[config.mk]
export PLATFORM = asap7
export DESIGN_NAME = serial_subtractor
export DESIGN_NICKNAME = d
export VERILOG_FILES = /design/src/rtl/serial_sub_pkg.sv /design/src/rtl/full_subtractor.sv /design/src/rtl/serial_subtractor.sv
export SDC_FILE = /design/constraint.sdc
export NUM_CORES = 1
export LEC_CHECK = 0
export BUFFER_PORTS_ARGS = -buffer_cell BUFx2_ASAP7_75t_R
export CAP_MARGIN = 20
export CORE_UTILIZATION = 35
export CORNER = TC
export CTS_BUF_LIST = BUFx2_ASAP7_75t_R
export DETAILED_ROUTE_END_ITERATION = 16
export MAX_ROUTING_LAYER = M5
export PLACE_DENSITY = 0.62
export REMOVE_ABC_BUFFERS = 1
export SLEW_MARGIN = 20
export SYNTH_ARGS = -nofsm -noshare
export SYNTH_HDL_FRONTEND = slang
export SYNTH_SLANG_ARGS = --single-unit
[constraint.sdc]
# times in ps, capacitances in fF
create_clock -name clk -period 260 [get_ports clk]
set_input_delay 13 -clock clk [delete_from_list [all_inputs] [get_ports clk]]
set_output_delay 13 -clock clk [all_outputs]
set_load 1 [all_outputs]
[src/rtl/serial_sub_pkg.sv]
// Shared types and constants for the bit-serial subtractor.
// Holds the FSM state encoding and the default operand width.
package serial_sub_pkg;

  localparam int DEFAULT_WIDTH = 8;

  typedef enum logic [1:0] {
    IDLE = 2'd0,
    RUN  = 2'd1,
    DONE = 2'd2
  } state_t;

endpackage

[src/rtl/full_subtractor.sv]
// One-bit full subtractor cell: d = x - y - b_in, with borrow out.
// Counterpart of the full_adder cell used in the combinational datapath.
module full_subtractor
  import serial_sub_pkg::*;
(
  input  logic x,
  input  logic y,
  input  logic b_in,
  output logic d,
  output logic b_out
);

  assign d     = x ^ y ^ b_in;
  assign b_out = (~x & y) | (~x & b_in) | (y & b_in);

endmodule

[src/rtl/serial_subtractor.sv]
// Bit-serial subtractor: diff = a - b - borrow_in, LSB first, one bit per clock,
// with valid/ready handshakes on the operand and result sides.
module serial_subtractor
  import serial_sub_pkg::*;
#(
  parameter int WIDTH = DEFAULT_WIDTH
) (
  input  logic             clk,
  input  logic             rst,
  input  logic             in_valid,
  output logic             in_ready,
  input  logic [WIDTH-1:0] a,
  input  logic [WIDTH-1:0] b,
  input  logic             borrow_in,
  output logic             out_valid,
  input  logic             out_ready,
  output logic [WIDTH-1:0] diff,
  output logic             borrow_out,
  output logic             busy
);

  localparam int CW = $clog2(WIDTH + 1);

  state_t           state_q;
  logic [WIDTH-1:0] aShift_q;
  logic [WIDTH-1:0] bShift_q;
  logic [WIDTH-1:0] resShift_q;
  logic [WIDTH-1:0] diff_q;
  logic             br_q;
  logic             borrow_q;
  logic [CW-1:0]    cnt_q;

  logic             bitDiff;
  logic             bitBorrow;
  logic [WIDTH-1:0] resShift_d;

  full_subtractor uCell (
    .x     (aShift_q[0]),
    .y     (bShift_q[0]),
    .b_in  (br_q),
    .d     (bitDiff),
    .b_out (bitBorrow)
  );

  // New result bit enters from the MSB side so the LSB-first stream lands in order.
  assign resShift_d = (resShift_q >> 1) | {bitDiff, {(WIDTH-1){1'b0}}};

  always_ff @(posedge clk) begin
    if (rst) begin
      state_q    <= IDLE;
      aShift_q   <= '0;
      bShift_q   <= '0;
      resShift_q <= '0;
      diff_q     <= '0;
      br_q       <= 1'b0;
      borrow_q   <= 1'b0;
      cnt_q      <= '0;
    end else begin
      case (state_q)
        IDLE: begin
          if (in_valid) begin
            aShift_q <= a;
            bShift_q <= b;
            br_q     <= borrow_in;
            cnt_q    <= '0;
            state_q  <= RUN;
          end
        end
        RUN: begin
          aShift_q   <= aShift_q >> 1;
          bShift_q   <= bShift_q >> 1;
          br_q       <= bitBorrow;
          resShift_q <= resShift_d;
          cnt_q      <= cnt_q + CW'(1);
          // The visible result only changes once all bits are in.
          if (cnt_q == CW'(WIDTH - 1)) begin
            diff_q   <= resShift_d;
            borrow_q <= bitBorrow;
            state_q  <= DONE;
          end
        end
        DONE: begin
          if (out_ready) begin
            state_q <= IDLE;
          end
        end
        default: state_q <= IDLE;
      endcase
    end
  end

  assign in_ready   = (state_q == IDLE);
  assign out_valid  = (state_q == DONE);
  assign busy       = (state_q != IDLE);
  assign diff       = diff_q;
  assign borrow_out = borrow_q;

endmodule

### Word-level counts from Yosys, hierarchy flattened

Cells that the tools add are included.

* $add $sub $neg: 1
* eq/ne operators: 6
* multiplexer cells: 12
* bitwise logic cells: 9
* reduce and logical (&&, ||, !) cells: 6

Operator list (number)
* $pmux W8 S2: 2
* $mux W8: 2
* $or A7 B8 Y8: 1
* $pmux W4 S2: 1
* $mux W2: 3
* $pmux W2 S3: 1
* $add A4 B1 Y4 const B: 1
* $eq A4 B3 Y1 const B: 1
* $mux W4: 1
* $ne A2 B2 Y1 const B: 2
* $reduce_and A2 Y1: 2
* $reduce_bool A2 Y1: 2
* $and A1 B1 Y1: 3
* $reduce_and A3 Y1: 1
* $eq A2 B1 Y1 const B: 1
* $eq A2 B2 Y1 const B: 1
* $logic_not A2 Y1: 1
* $ne A2 B1 Y1 const B: 1
* $or A1 B1 Y1: 2
* $pmux W1 S2: 1
* $xor A1 B1 Y1: 2
* $mux W1: 1
* $not A1 Y1: 1

* bits in registers: 40
* input bits: 21
* output and inout bits: 12
* word-level logic and storage cells: 42

### Logic depth before layout (Yosys ltp)

Gate-level depths: netlist of the first run.

* word-level depth: 5
* mapped depth: 7
* mapped depth without buffers: 5

### Modules after synthesis

Synthesis of the first run repeated with hierarchy kept, for this count alone.

* cell total of the unflattened synthesis: 193
* area, all modules: 26.521 µm²

By module, submodules not included
* serial_subtractor: times used 1, cells each 190, area an instance 26.171 µm², seq. area each 11.372 µm²
* full_subtractor: times used 1, cells each 3, area an instance 0.350 µm², seq. area each 0.000 µm²

### Least setup slack after synthesis of the first run

No wires, ideal clock.

* kind: register to register
* from: register cnt_q[1]
* to: register cnt_q[3]
* library setup time: 20.4 ps
* arrival time: 219.3 ps
* required time: 239.6 ps
* path slack: 20.4 ps
* cell stages (with the launch flop): 6
* path buffers: 1
* period minus slack after synthesis: 239.6 ps
* cells stage by stage: DFFHQNx1 -> OR3x1 -> OR4x1 -> BUFx6f -> OA211x2 -> NOR2x2

* word-level cells in the longest chain between the ends: 2

Ends and longest elaborated chain
* start: declaration: line serial_subtractor.sv:31 `logic [CW-1:0] cnt_q;`
* start signal: assignment: line serial_subtractor.sv:74 `cnt_q <= cnt_q + CW'(1);`
* $add A4 B1 Y4: line serial_subtractor.sv:74
* $pmux W4 S2: line serial_subtractor.sv:59 `case (state_q)`

No other way between the ends.
A chain may end at the register's enable or synchronous reset.

### Worst setup path in the final report of the first run

* from: register cnt_q[0]
* to: register borrow_q, in the netlist borrow_out

* word-level cells in the longest chain between the ends: 2

Ends and longest elaborated chain
* $eq A4 B3 Y1: line serial_subtractor.sv:76 `if (cnt_q == CW'(WIDTH - 1)) begin`
* $reduce_and A2 Y1 (no line)
* end signal: assignment: line serial_subtractor.sv:78 `borrow_q <= bitBorrow;`
* end: declaration: line serial_subtractor.sv:30 `logic borrow_q;`

No other way between the ends.

==> impl_metrics.env, run 1 <==
export IMPL_yosysSeqAreaShare_pct=43.0
export IMPL_dpl_cell_area_um2=30.3
export IMPL_cts_buffers_inserted=5
export IMPL_grt_total_usage_pct=6.64
export IMPL_reg2reg_depth=5
export IMPL_clock_root_buffer="BUFx2"
export IMPL_synth_warnings=1
export IMPL_buffer_ports_inserted=32
export IMPL_critical_path_peak_fanout=9
export IMPL_status="complete, no violations"
export IMPL_worst_r2r_endpoint="borrow_out"
export IMPL_rsz_0062_raised_after_global_routing="false"
export IMPL_num_nets_final=273
export IMPL_coreArea_um2=72.3
export IMPL_sequentialPowerShare_pct=57.1
export IMPL_min_period_over_period_pct=91.8
export IMPL_postSynthAreaPerCell_um2=0.138
export IMPL_holdCritPathClass="input pin to flip-flop"
export IMPL_timing_final_crit_period_ps=239
export IMPL_routed_via_count=1815
export IMPL_intPower_uw=249
export IMPL_placement_rows=31
export IMPL_synth_cell_types=27
export IMPL_actual_transition_at_the_worst_max_transition_pin_ps=120
export IMPL_reg2reg_setup_slack_ps=21
export IMPL_total_leakage_power_uw=0.0268
export IMPL_io_pin_count=33
export IMPL_clkTransAtPathRegs_ps=34
export IMPL_achievable_frequency_mhz=4190
export IMPL_powerDensity_nw_per_um2=10400
export IMPL_critical_path_sink_type="flip-flop"
export IMPL_synth_area_leader_cell="DFFHQNx1"
export IMPL_initial_utilization_pct=36.6
export IMPL_peakVddDrop_mv=2.23
export IMPL_syn_inst=192
export IMPL_die_area_um2=114
export IMPL_wl_um=444
export IMPL_cp_slowest_cell="DFFHQNx1"
export IMPL_via_per_inst=5.78
export IMPL_cp_top_family="simple AND/OR/NAND/NOR gates"
export IMPL_gp_congestion=0.537
export IMPL_clock_sink_count=39
export IMPL_share_comb_of_total_power_pct=18.4
export IMPL_path_cells="OR3x1, OR4x1, BUFx3, NAND2x1, OA211x2"
export IMPL_clkLatencyLatePin_ps=52
export IMPL_drive_gt1_share_pct=48.8
export IMPL_maxSlewHeadroom_pct=62.4
export IMPL_via_count_of_the_first_global_routing_pass=1747
export IMPL_first_pass_iters=3
export IMPL_layout_area_overhead_vs_synth_pct=23.5
export IMPL_timing_final_setup_violations=0
export IMPL_finalInstanceArea_um2=32.7
export IMPL_yosys_register_bits=39
export IMPL_final_hold_violation_count=0
export IMPL_clock_power_share_pct=24.5
export IMPL_grt_first_pass_wirelength_um=759
export IMPL_dpl_hpwl_um=313
export IMPL_worstHoldPathCells=4
export IMPL_crit_path_start_kind="flip-flop"
export IMPL_mappedNetlistArea_um2=26.4
export IMPL_die_y_um=10.7
export IMPL_timing_max_cap_violations=0
export IMPL_critical_path_depth=5
export IMPL_yosys_area_top_type_share_pct=43.0
export IMPL_total_switching_power_uw=91.0
export IMPL_routed_wire_length_per_instance_um=1.41
export IMPL_critPathMaxStageDelay_ps=65
export IMPL_placed_cells=281
export IMPL_worstPathBufferInverterCount=1
export IMPL_tritoncts_clock_tree="done"
export IMPL_drc=0
export IMPL_remaining_number_of_nets_flagged_by_the_antenna_check_after_routing=0
export IMPL_worstReg2RegStart="cnt_q[0]"
export IMPL_synth_top_cells_by_area="DFFHQNx1 (43%), AOI221x1 (9.3%), NAND2x1 (7.9%), OA211x2 (7.9%), OA21x2 (6.9%)"
export IMPL_power_switching_share_pct=26.8
export IMPL_worst_endpoint_required_ps=301
export IMPL_fillCellCount=390
export IMPL_final_cells=314
export IMPL_drt_first_iter_violations=37
export IMPL_timing_hold_worst_start="a[3]"
export IMPL_cts_max_level=2
export IMPL_worst_clock_skew_ps=4.12
export IMPL_worst_endpoint_arrival_ps=279
export IMPL_clock_path_buffers=2
export IMPL_grt_max_degree=27
export IMPL_min_to="aShift_q[3]"
export IMPL_cp_class="flip-flop to flip-flop"
export IMPL_final_max_slew_violation_count=0
export IMPL_global_route_overflow_total=0
export IMPL_antenna_cells=0
export IMPL_die_w_um=10.7
[how the worst max path moves through the flow]
stage / start / to / slack, ps
after global routing: cnt_q[0] / diff[0] / 13
after CTS: cnt_q[0] / diff[1] / 21
after floorplan: state_q[1] / cnt_q[3] / -52
after detailed placement: cnt_q[0] / diff[1] / 23
final: cnt_q[0] / borrow_out / 21
after global placement: cnt_q[0] / diff[1] / 25
[metrics by stage]
stage                     utilization, %  power [uW]  worst slack, ps  hold WS, ps  setup TNS, ps
after global placement              41.9         259             24.9         43.8              0
after global routing                45.2         352             13.0        0.177              0
after detailed placement            41.9         259             23.4         43.6              0
final                               45.2         340             21.3         2.33              0
after floorplan                        -         242            -52.0         7.71           -940
after CTS                           44.8         342             20.9        0.344              0
[tightest hold or removal path, cell delays in order]
cell	delay, ps
BUFx2	15
BUFx2	18
NAND2x1	12
AOI221x1	14
[power by group through the flow]
stage	logic (uW)	registers [uW]	clock network [uW]
final	62.6	194	83.3
after global routing	66.1	194	91.4
after CTS	62.2	194	85.6
after detailed placement	56.9	202	0
after global placement	56.8	202	0
after floorplan	40.0	202	0
[cells by family (layout without fill, tap and decap cells)]
| group | Yosys count | after routing | synth area share [%] |
|---|---|---|---|
| compound gates | 64 | 64 | 30.5 |
| flops | 39 | 39 | 43.0 |
| xor+xnor | 1 | 1 | 0.606 |
| simple gates | 44 | 44 | 15.4 |
| fa+ha+maj | 1 | 1 | 0.772 |
| buf+inv | 43 | 103 | 9.65 |
[flip-flops by register name (all words and copies together), names as in the netlist]
register    cells
state_q         2
bShift_q        8
borrow_out      1
cnt_q           4
br_q            1
diff            8
resShift_q      7
aShift_q        8
[routing by layer]
metal  global-route usage, %  part of all wire (%)  up-vias  wire length, um
M7                         -                     0        -                0
M6                         -                     0        0                0
M5                      1.65                   2.9        0               13
M4                      2.38                   7.2       17               32
M3                      9.76                    46       73              206
M2                      11.2                    43      952              192
M1                         -                     -      773                -
[Yosys cell counts]
master    count
OR4x1         2
FAx1          1
INVx1        25
OR3x1         4
AND3x1        2
NOR2x2        1
NOR2x1        2
OAI21x1       2
INVx2         1
AND2x2        6
AOI21x1       2
DFFHQNx1     39
NAND2x1      24
XNOR2x2       1
OR2x2         1
BUFx4f        2
AO32x1        3
AOI211x1      1
NOR3x1        1
BUFx6f        1
AO21x1        8
OA211x2      18
NAND3x1       1
BUFx2        13
AOI221x1     12
INVx3         1
OA21x2       18
[cell usage in the layout (no fill, tap or decap), types with 2 or more instances in the layout]
cell | netlist | routed
BUFx2 | 13 | 64
DFFHQNx1 | 39 | 39
INVx1 | 25 | 25
NAND2x1 | 24 | 24
OA21x2 | 18 | 18
OA211x2 | 18 | 18
AOI221x1 | 12 | 12
BUFx3 | 0 | 10
AO21x1 | 8 | 8
AND2x2 | 6 | 6
OR3x1 | 4 | 4
AO32x1 | 3 | 3
INVx2 | 1 | 2
OAI21x1 | 2 | 2
NOR2x1 | 2 | 2
OR4x1 | 2 | 2
AOI21x1 | 2 | 2
AND3x1 | 2 | 2
[repair_timing]
action,in CTS,in global routing
resized for setup,0,0
hold buffers,21,4
hold endpoints to repair,18,4
setup buffers,0,0
endpoints found under the setup margin,0,0
[cell type report]
class | instances | area, um^2 | share of cell area (%)
clock buffer | 7 | 0.510 | 1.56
clock inverter | 1 | 0.0583 | 0.178
inverter | 27 | 1.22 | 3.75
multi-input combinational | 110 | 12.5 | 38.3
sequential | 39 | 11.4 | 34.8
tap | 62 | 1.81 | 5.53
timing repair buffer | 68 | 5.18 | 15.8
Power figures use the tool's default switching activity.
==> run 2, diff against run 1 <==
--- a/config.mk
+++ b/config.mk
@@ -13,7 +13,6 @@
 export DETAILED_ROUTE_END_ITERATION = 16
 export MAX_ROUTING_LAYER = M5
 export PLACE_DENSITY = 0.62
-export REMOVE_ABC_BUFFERS = 1
 export SLEW_MARGIN = 20
 export SYNTH_ARGS = -nofsm -noshare
 export SYNTH_HDL_FRONTEND = slang
==> impl_metrics.env, run 2 (synthesized netlist as in run 1, its figures left out) <==
export IMPL_grt_first_pass_wirelength_um=784
export IMPL_cp_top_family="simple AND/OR/NAND/NOR gates"
export IMPL_synthesis_nets=214
export IMPL_num_nets_final=278
export IMPL_grt_max_degree=22
export IMPL_drc=0
export IMPL_drt_first_iter_violations=18
export IMPL_global_route_overflow_total=0
export IMPL_critical_path_depth=5
export IMPL_grt_use_m2_pct=11.4
export IMPL_fillCellCount=387
export IMPL_tritoncts_clock_tree="done"
export IMPL_gp_congestion=0.531
export IMPL_total_leakage_power_uw=0.0271
export IMPL_routed_wire_length_per_instance_um=1.45
export IMPL_buffer_ports_inserted=32
export IMPL_first_pass_iters=2
export IMPL_final_seq_area_um2=11.4
export IMPL_io_pin_count=33
export IMPL_peakVddDrop_mv=2.87
export IMPL_grt_total_usage_pct=6.94
export IMPL_coreArea_um2=72.3
export IMPL_layout_area_overhead_vs_synth_pct=25.0
export IMPL_final_max_slew_violation_count=0
export IMPL_final_hold_worst_slack_ps=3.79
export IMPL_final_common_cell="BUFx2"
export IMPL_wl_um=463
export IMPL_cp_class="flip-flop to flip-flop"
export IMPL_worstPathBufferInverterCount=1
export IMPL_clock_root_buffer="BUFx2"
export IMPL_rsz_0062_raised_after_global_routing="false"
export IMPL_cts_buffers_inserted=5
export IMPL_actual_transition_at_the_worst_max_transition_pin_ps=124
export IMPL_achievable_frequency_mhz=4070
export IMPL_remaining_number_of_nets_flagged_by_the_antenna_check_after_routing=0
export IMPL_globalRoutem4Util_pct=2.31
export IMPL_worstHoldPathCells=3
export IMPL_critical_path_sink_type="flip-flop"
export IMPL_holdCritPathClass="input pin to flip-flop"
export IMPL_status="complete, no violations"
export IMPL_grt_busiest_layer="M2"
export IMPL_most_common_layout_cells="BUFx2 (70), DFFHQNx1 (39), INVx1 (25), NAND2x1 (24)"
export IMPL_dpl_hpwl_um=317
export IMPL_routed_via_count=1882
export IMPL_cp_slowest_cell="DFFHQNx1"
export IMPL_die_y_um=10.7
export IMPL_via_per_inst=5.90
export IMPL_via_count_of_the_first_global_routing_pass=1862
export IMPL_die_area_um2=114
export IMPL_worst_endpoint_arrival_ps=286
export IMPL_min_period_over_period_pct=94.4
export IMPL_clkLatencyLatePin_ps=54
export IMPL_cts_max_level=2
export IMPL_final_hold_violation_count=0
export IMPL_initial_utilization_pct=36.6
export IMPL_antenna_cells=0
export IMPL_powerDensity_nw_per_um2=10400
export IMPL_timing_final_crit_period_ps=245
export IMPL_reg2reg_depth=5
export IMPL_die_w_um=10.7
export IMPL_fin_tns_setup_ps=0
export IMPL_timing_final_setup_violations=0
export IMPL_critPathMaxStageDelay_ps=66
export IMPL_timing_max_cap_violations=0
export IMPL_worst_endpoint_required_ps=300
export IMPL_m3_track_demand_over_resource_in_global_routing_pct=10.7
export IMPL_clkTransAtPathRegs_ps=39
export IMPL_placement_rows=31
export IMPL_clock_sink_count=39
export IMPL_clock_path_buffers=2
export IMPL_multi_input_area_um2=12.5
export IMPL_crit_path_start_kind="flip-flop"
export IMPL_path_cells="OR3x1, OR4x1, BUFx4f, NAND2x1, OA211x2"
export IMPL_worst_clock_skew_ps=6.15
export IMPL_maxSlewHeadroom_pct=61.4
export IMPL_critical_path_peak_fanout=19
export IMPL_drive_gt1_share_pct=49.8
## run 2: timing repair
| item | 4_1_cts | 5_1_grt |
|---|---|---|
| hold buffers | 30 | 2 |
| gates resized for setup | 0 | 1 |
| setup buffers | 0 | 0 |
| endpoints found under the setup margin | 0 | 2 |
| hold endpoints to repair | 19 | 2 |
## run 2: layout make-up
class	count	area share (%)
clock inverters	2	0.441
multi-input cells	110	37.9
clock buffers	6	1.32
flip-flops and latches	39	34.4
repair buffers	73	16.8
well taps	62	5.47
inverters	27	3.71
## run 2: path summary, 6_finish.rpt
path | start | end | slack, ps
setup / recovery | cnt_q[0] | diff[7] | 15
setup reg to reg | cnt_q[0] | diff[7] | 15
hold reg to reg | aShift_q[2] | aShift_q[2] | 59
hold / removal | rst | state_q[1] | 4
## run 2: worst min-delay path, delay by kind of cell
kind                   cells  cell delay [ps]
AOI/OAI and AO/OA          1               14
buffers and inverters      2               47
## run 2: power breakdown
| group | switching [uW] | internal (uW) |
|---|---|---|
| clock | 60.3 | 26.6 |
| sequential | 5.89 | 188 |
| combinational | 30.4 | 33.5 |
| total | 96.7 | 248 |
## run 2: routing by layer
metal	wire length, um	share of wire, %
M7	0	0
M6	0	0
M5	13	2.8
M4	38	8.2
M3	218	47
M2	192	41
## run 2: metrics by stage
stage                     total power (uW)  setup slack, ps  utilization, %  std cells  area (um^2)
after floorplan                        247             20.4               -        192         26.4
after global placement                 258             18.1            41.6        279         30.1
after detailed placement               258             13.6            41.6        279         30.1
after CTS                              346             9.51            45.5        317         32.9
after global routing                   355             4.27            45.7        319         33.1
final                                  345             14.5            45.7        319         33.1
==> run 3, diff against run 2 <==
--- a/config.mk
+++ b/config.mk
@@ -9,7 +9,7 @@
 export CAP_MARGIN = 20
 export CORE_UTILIZATION = 35
 export CORNER = TC
-export CTS_BUF_LIST = BUFx2_ASAP7_75t_R
+export CTS_BUF_LIST = BUFx8_ASAP7_75t_R
 export DETAILED_ROUTE_END_ITERATION = 16
 export MAX_ROUTING_LAYER = M5
 export PLACE_DENSITY = 0.62
==> constraint.sdc (replaced) <==
# times in ps, capacitances in fF
create_clock -name clk -period 320 [get_ports clk]
set_input_delay 16 -clock clk [delete_from_list [all_inputs] [get_ports clk]]
set_output_delay 16 -clock clk [all_outputs]
set_load 1 [all_outputs]
==> impl_metrics.env, run 3 (synthesized netlist as in run 1, its figures left out) <==
export IMPL_route_m3_wl_um=188
export IMPL_rsz_0062_raised_after_global_routing="false"
export IMPL_critical_path_sink_type="flip-flop"
export IMPL_buffer_ports_inserted=32
export IMPL_worst_endpoint_arrival_ps=279
export IMPL_route_m4_wl_um=30
export IMPL_cts_buffers_inserted=5
export IMPL_peakVddDrop_mv=2.62
export IMPL_synthesis_nets=214
export IMPL_final_hold_violation_count=0
export IMPL_final_common_cell="BUFx2"
export IMPL_crit_path_start_kind="flip-flop"
export IMPL_num_nets_final=255
export IMPL_critical_path_peak_fanout=32
export IMPL_power_switching_share_pct=24.3
export IMPL_timing_max_cap_violations=0
export IMPL_final_seq_area_um2=11.4
export IMPL_remaining_number_of_nets_flagged_by_the_antenna_check_after_routing=0
export IMPL_layout_area_overhead_vs_synth_pct=20.4
export IMPL_cts_resized_gates=0
export IMPL_clock_root_buffer="BUFx8"
export IMPL_placed_cells=276
export IMPL_clock_path_buffers=2
export IMPL_powerDensity_nw_per_um2=10100
export IMPL_first_pass_iters=2
export IMPL_utilization_after_layout_pct=44.0
export IMPL_dpl_worst_slack_ps=67.9
export IMPL_min_period_over_period_pct=77.8
export IMPL_grt_max_degree=33
export IMPL_via_count_of_the_first_global_routing_pass=1670
export IMPL_maxSlewHeadroom_pct=60.3
export IMPL_clkTransAtPathRegs_ps=16
export IMPL_status="complete, no violations"
export IMPL_die_area_um2=114
export IMPL_via_per_inst=5.83
export IMPL_multi_input_area_um2=12.5
export IMPL_clock_sink_count=39
export IMPL_holdCritPathClass="input pin to flip-flop"
export IMPL_fin_tns_setup_ps=0
export IMPL_share_comb_of_total_power_pct=14.6
export IMPL_initial_utilization_pct=36.6
export IMPL_wl_um=427
export IMPL_die_y_um=10.7
export IMPL_worst_endpoint_required_ps=350
export IMPL_placement_rows=31
export IMPL_intPower_uw=243
export IMPL_most_common_layout_cells="BUFx2 (44), DFFHQNx1 (39), INVx1 (25), NAND2x1 (24)"
export IMPL_drt_first_iter_violations=44
export IMPL_dpl_hpwl_um=301
export IMPL_drc=0
export IMPL_fillCellCount=374
export IMPL_reg2reg_depth=5
export IMPL_routed_wire_length_per_instance_um=1.44
export IMPL_final_max_slew_violation_count=0
export IMPL_worstHoldPathCells=3
export IMPL_worst_clock_skew_ps=3.02
export IMPL_grt_first_pass_wirelength_um=723
export IMPL_routed_via_count=1725
export IMPL_finalWorstSetupSlack_ps=71.0
export IMPL_tritoncts_clock_tree="done"
export IMPL_cp_class="flip-flop to flip-flop"
export IMPL_final_hold_worst_slack_ps=0.653
export IMPL_total_switching_power_uw=78.0
export IMPL_timing_final_setup_violations=0
export IMPL_total_leakage_power_uw=0.0262
export IMPL_gp_congestion=0.537
export IMPL_cts_max_level=2
export IMPL_antenna_cells=0
export IMPL_sequentialPowerShare_pct=49.6
export IMPL_die_w_um=10.7
export IMPL_final_cells=296
export IMPL_grt_total_usage_pct=6.44
export IMPL_drive_gt1_share_pct=44.9
export IMPL_drt_m2_wl_um=195
export IMPL_timing_final_crit_period_ps=249
export IMPL_io_pin_count=33
export IMPL_clkLatencyLatePin_ps=48
export IMPL_global_route_overflow_total=0
export IMPL_clock_power_share_pct=35.9
export IMPL_actual_transition_at_the_worst_max_transition_pin_ps=127
export IMPL_coreArea_um2=72.3
export IMPL_achievable_frequency_mhz=4020
## run 3: worst max-delay path: stages (launching register included)
cell,delay [ps]
DFFHQNx1,64
BUFx3,36
NAND2x1,12
BUFx3,44
OA211x2,51
AOI211x1,15
## run 3: metrics by stage
step | power [uW] | area (um^2)
after floorplan | 201 | 26.4
after global placement | 208 | 29.8
after detailed placement | 208 | 29.8
after CTS | 322 | 31.8
after global routing | 329 | 31.8
final | 321 | 31.8
## run 3: layer usage
metal  part of all wire, %  GRT usage [%]  vias to the layer above
M1                       -              -                      737
M2                      46           11.6                      912
M3                      44           9.01                       59
M4                     7.0           2.24                       17
M5                     3.0           1.43                        0
M6                       0              -                        0
M7                       0              -                        -
## run 3: path summary, 6_finish.rpt
kind,startpoint,to,slack [ps]
hold / removal,a[3],aShift_q[3],0.7
setup reg to reg,state_q[1],aShift_q[2],71
setup / recovery,state_q[1],aShift_q[2],71
hold reg to reg,aShift_q[2],aShift_q[2],60
## run 3: what timing repair did
| action | CTS | global route |
|---|---|---|
| hold buffers | 12 | 0 |
| hold endpoints to repair | 12 | 0 |
| setup buffers | 0 | 0 |
| setup endpoints to repair | 0 | 0 |
## run 3: layout make-up
class | instances | area share, %
multi-input combinational | 110 | 39.3
sequential | 39 | 35.7
timing repair buffer | 50 | 11.7
tap | 62 | 5.68
inverter | 27 | 3.85
clock buffer | 6 | 3.30
clock inverter | 2 | 0.412
## run 3: power by group through the flow
stage | logic, uW | clock network (uW) | registers [uW]
floorplan | 37.6 | 0 | 163
global placement | 44.4 | 0 | 164
detailed placement | 44.5 | 0 | 164
CTS | 47.1 | 116 | 159
global route | 49.4 | 120 | 159
finish | 46.7 | 115 | 159
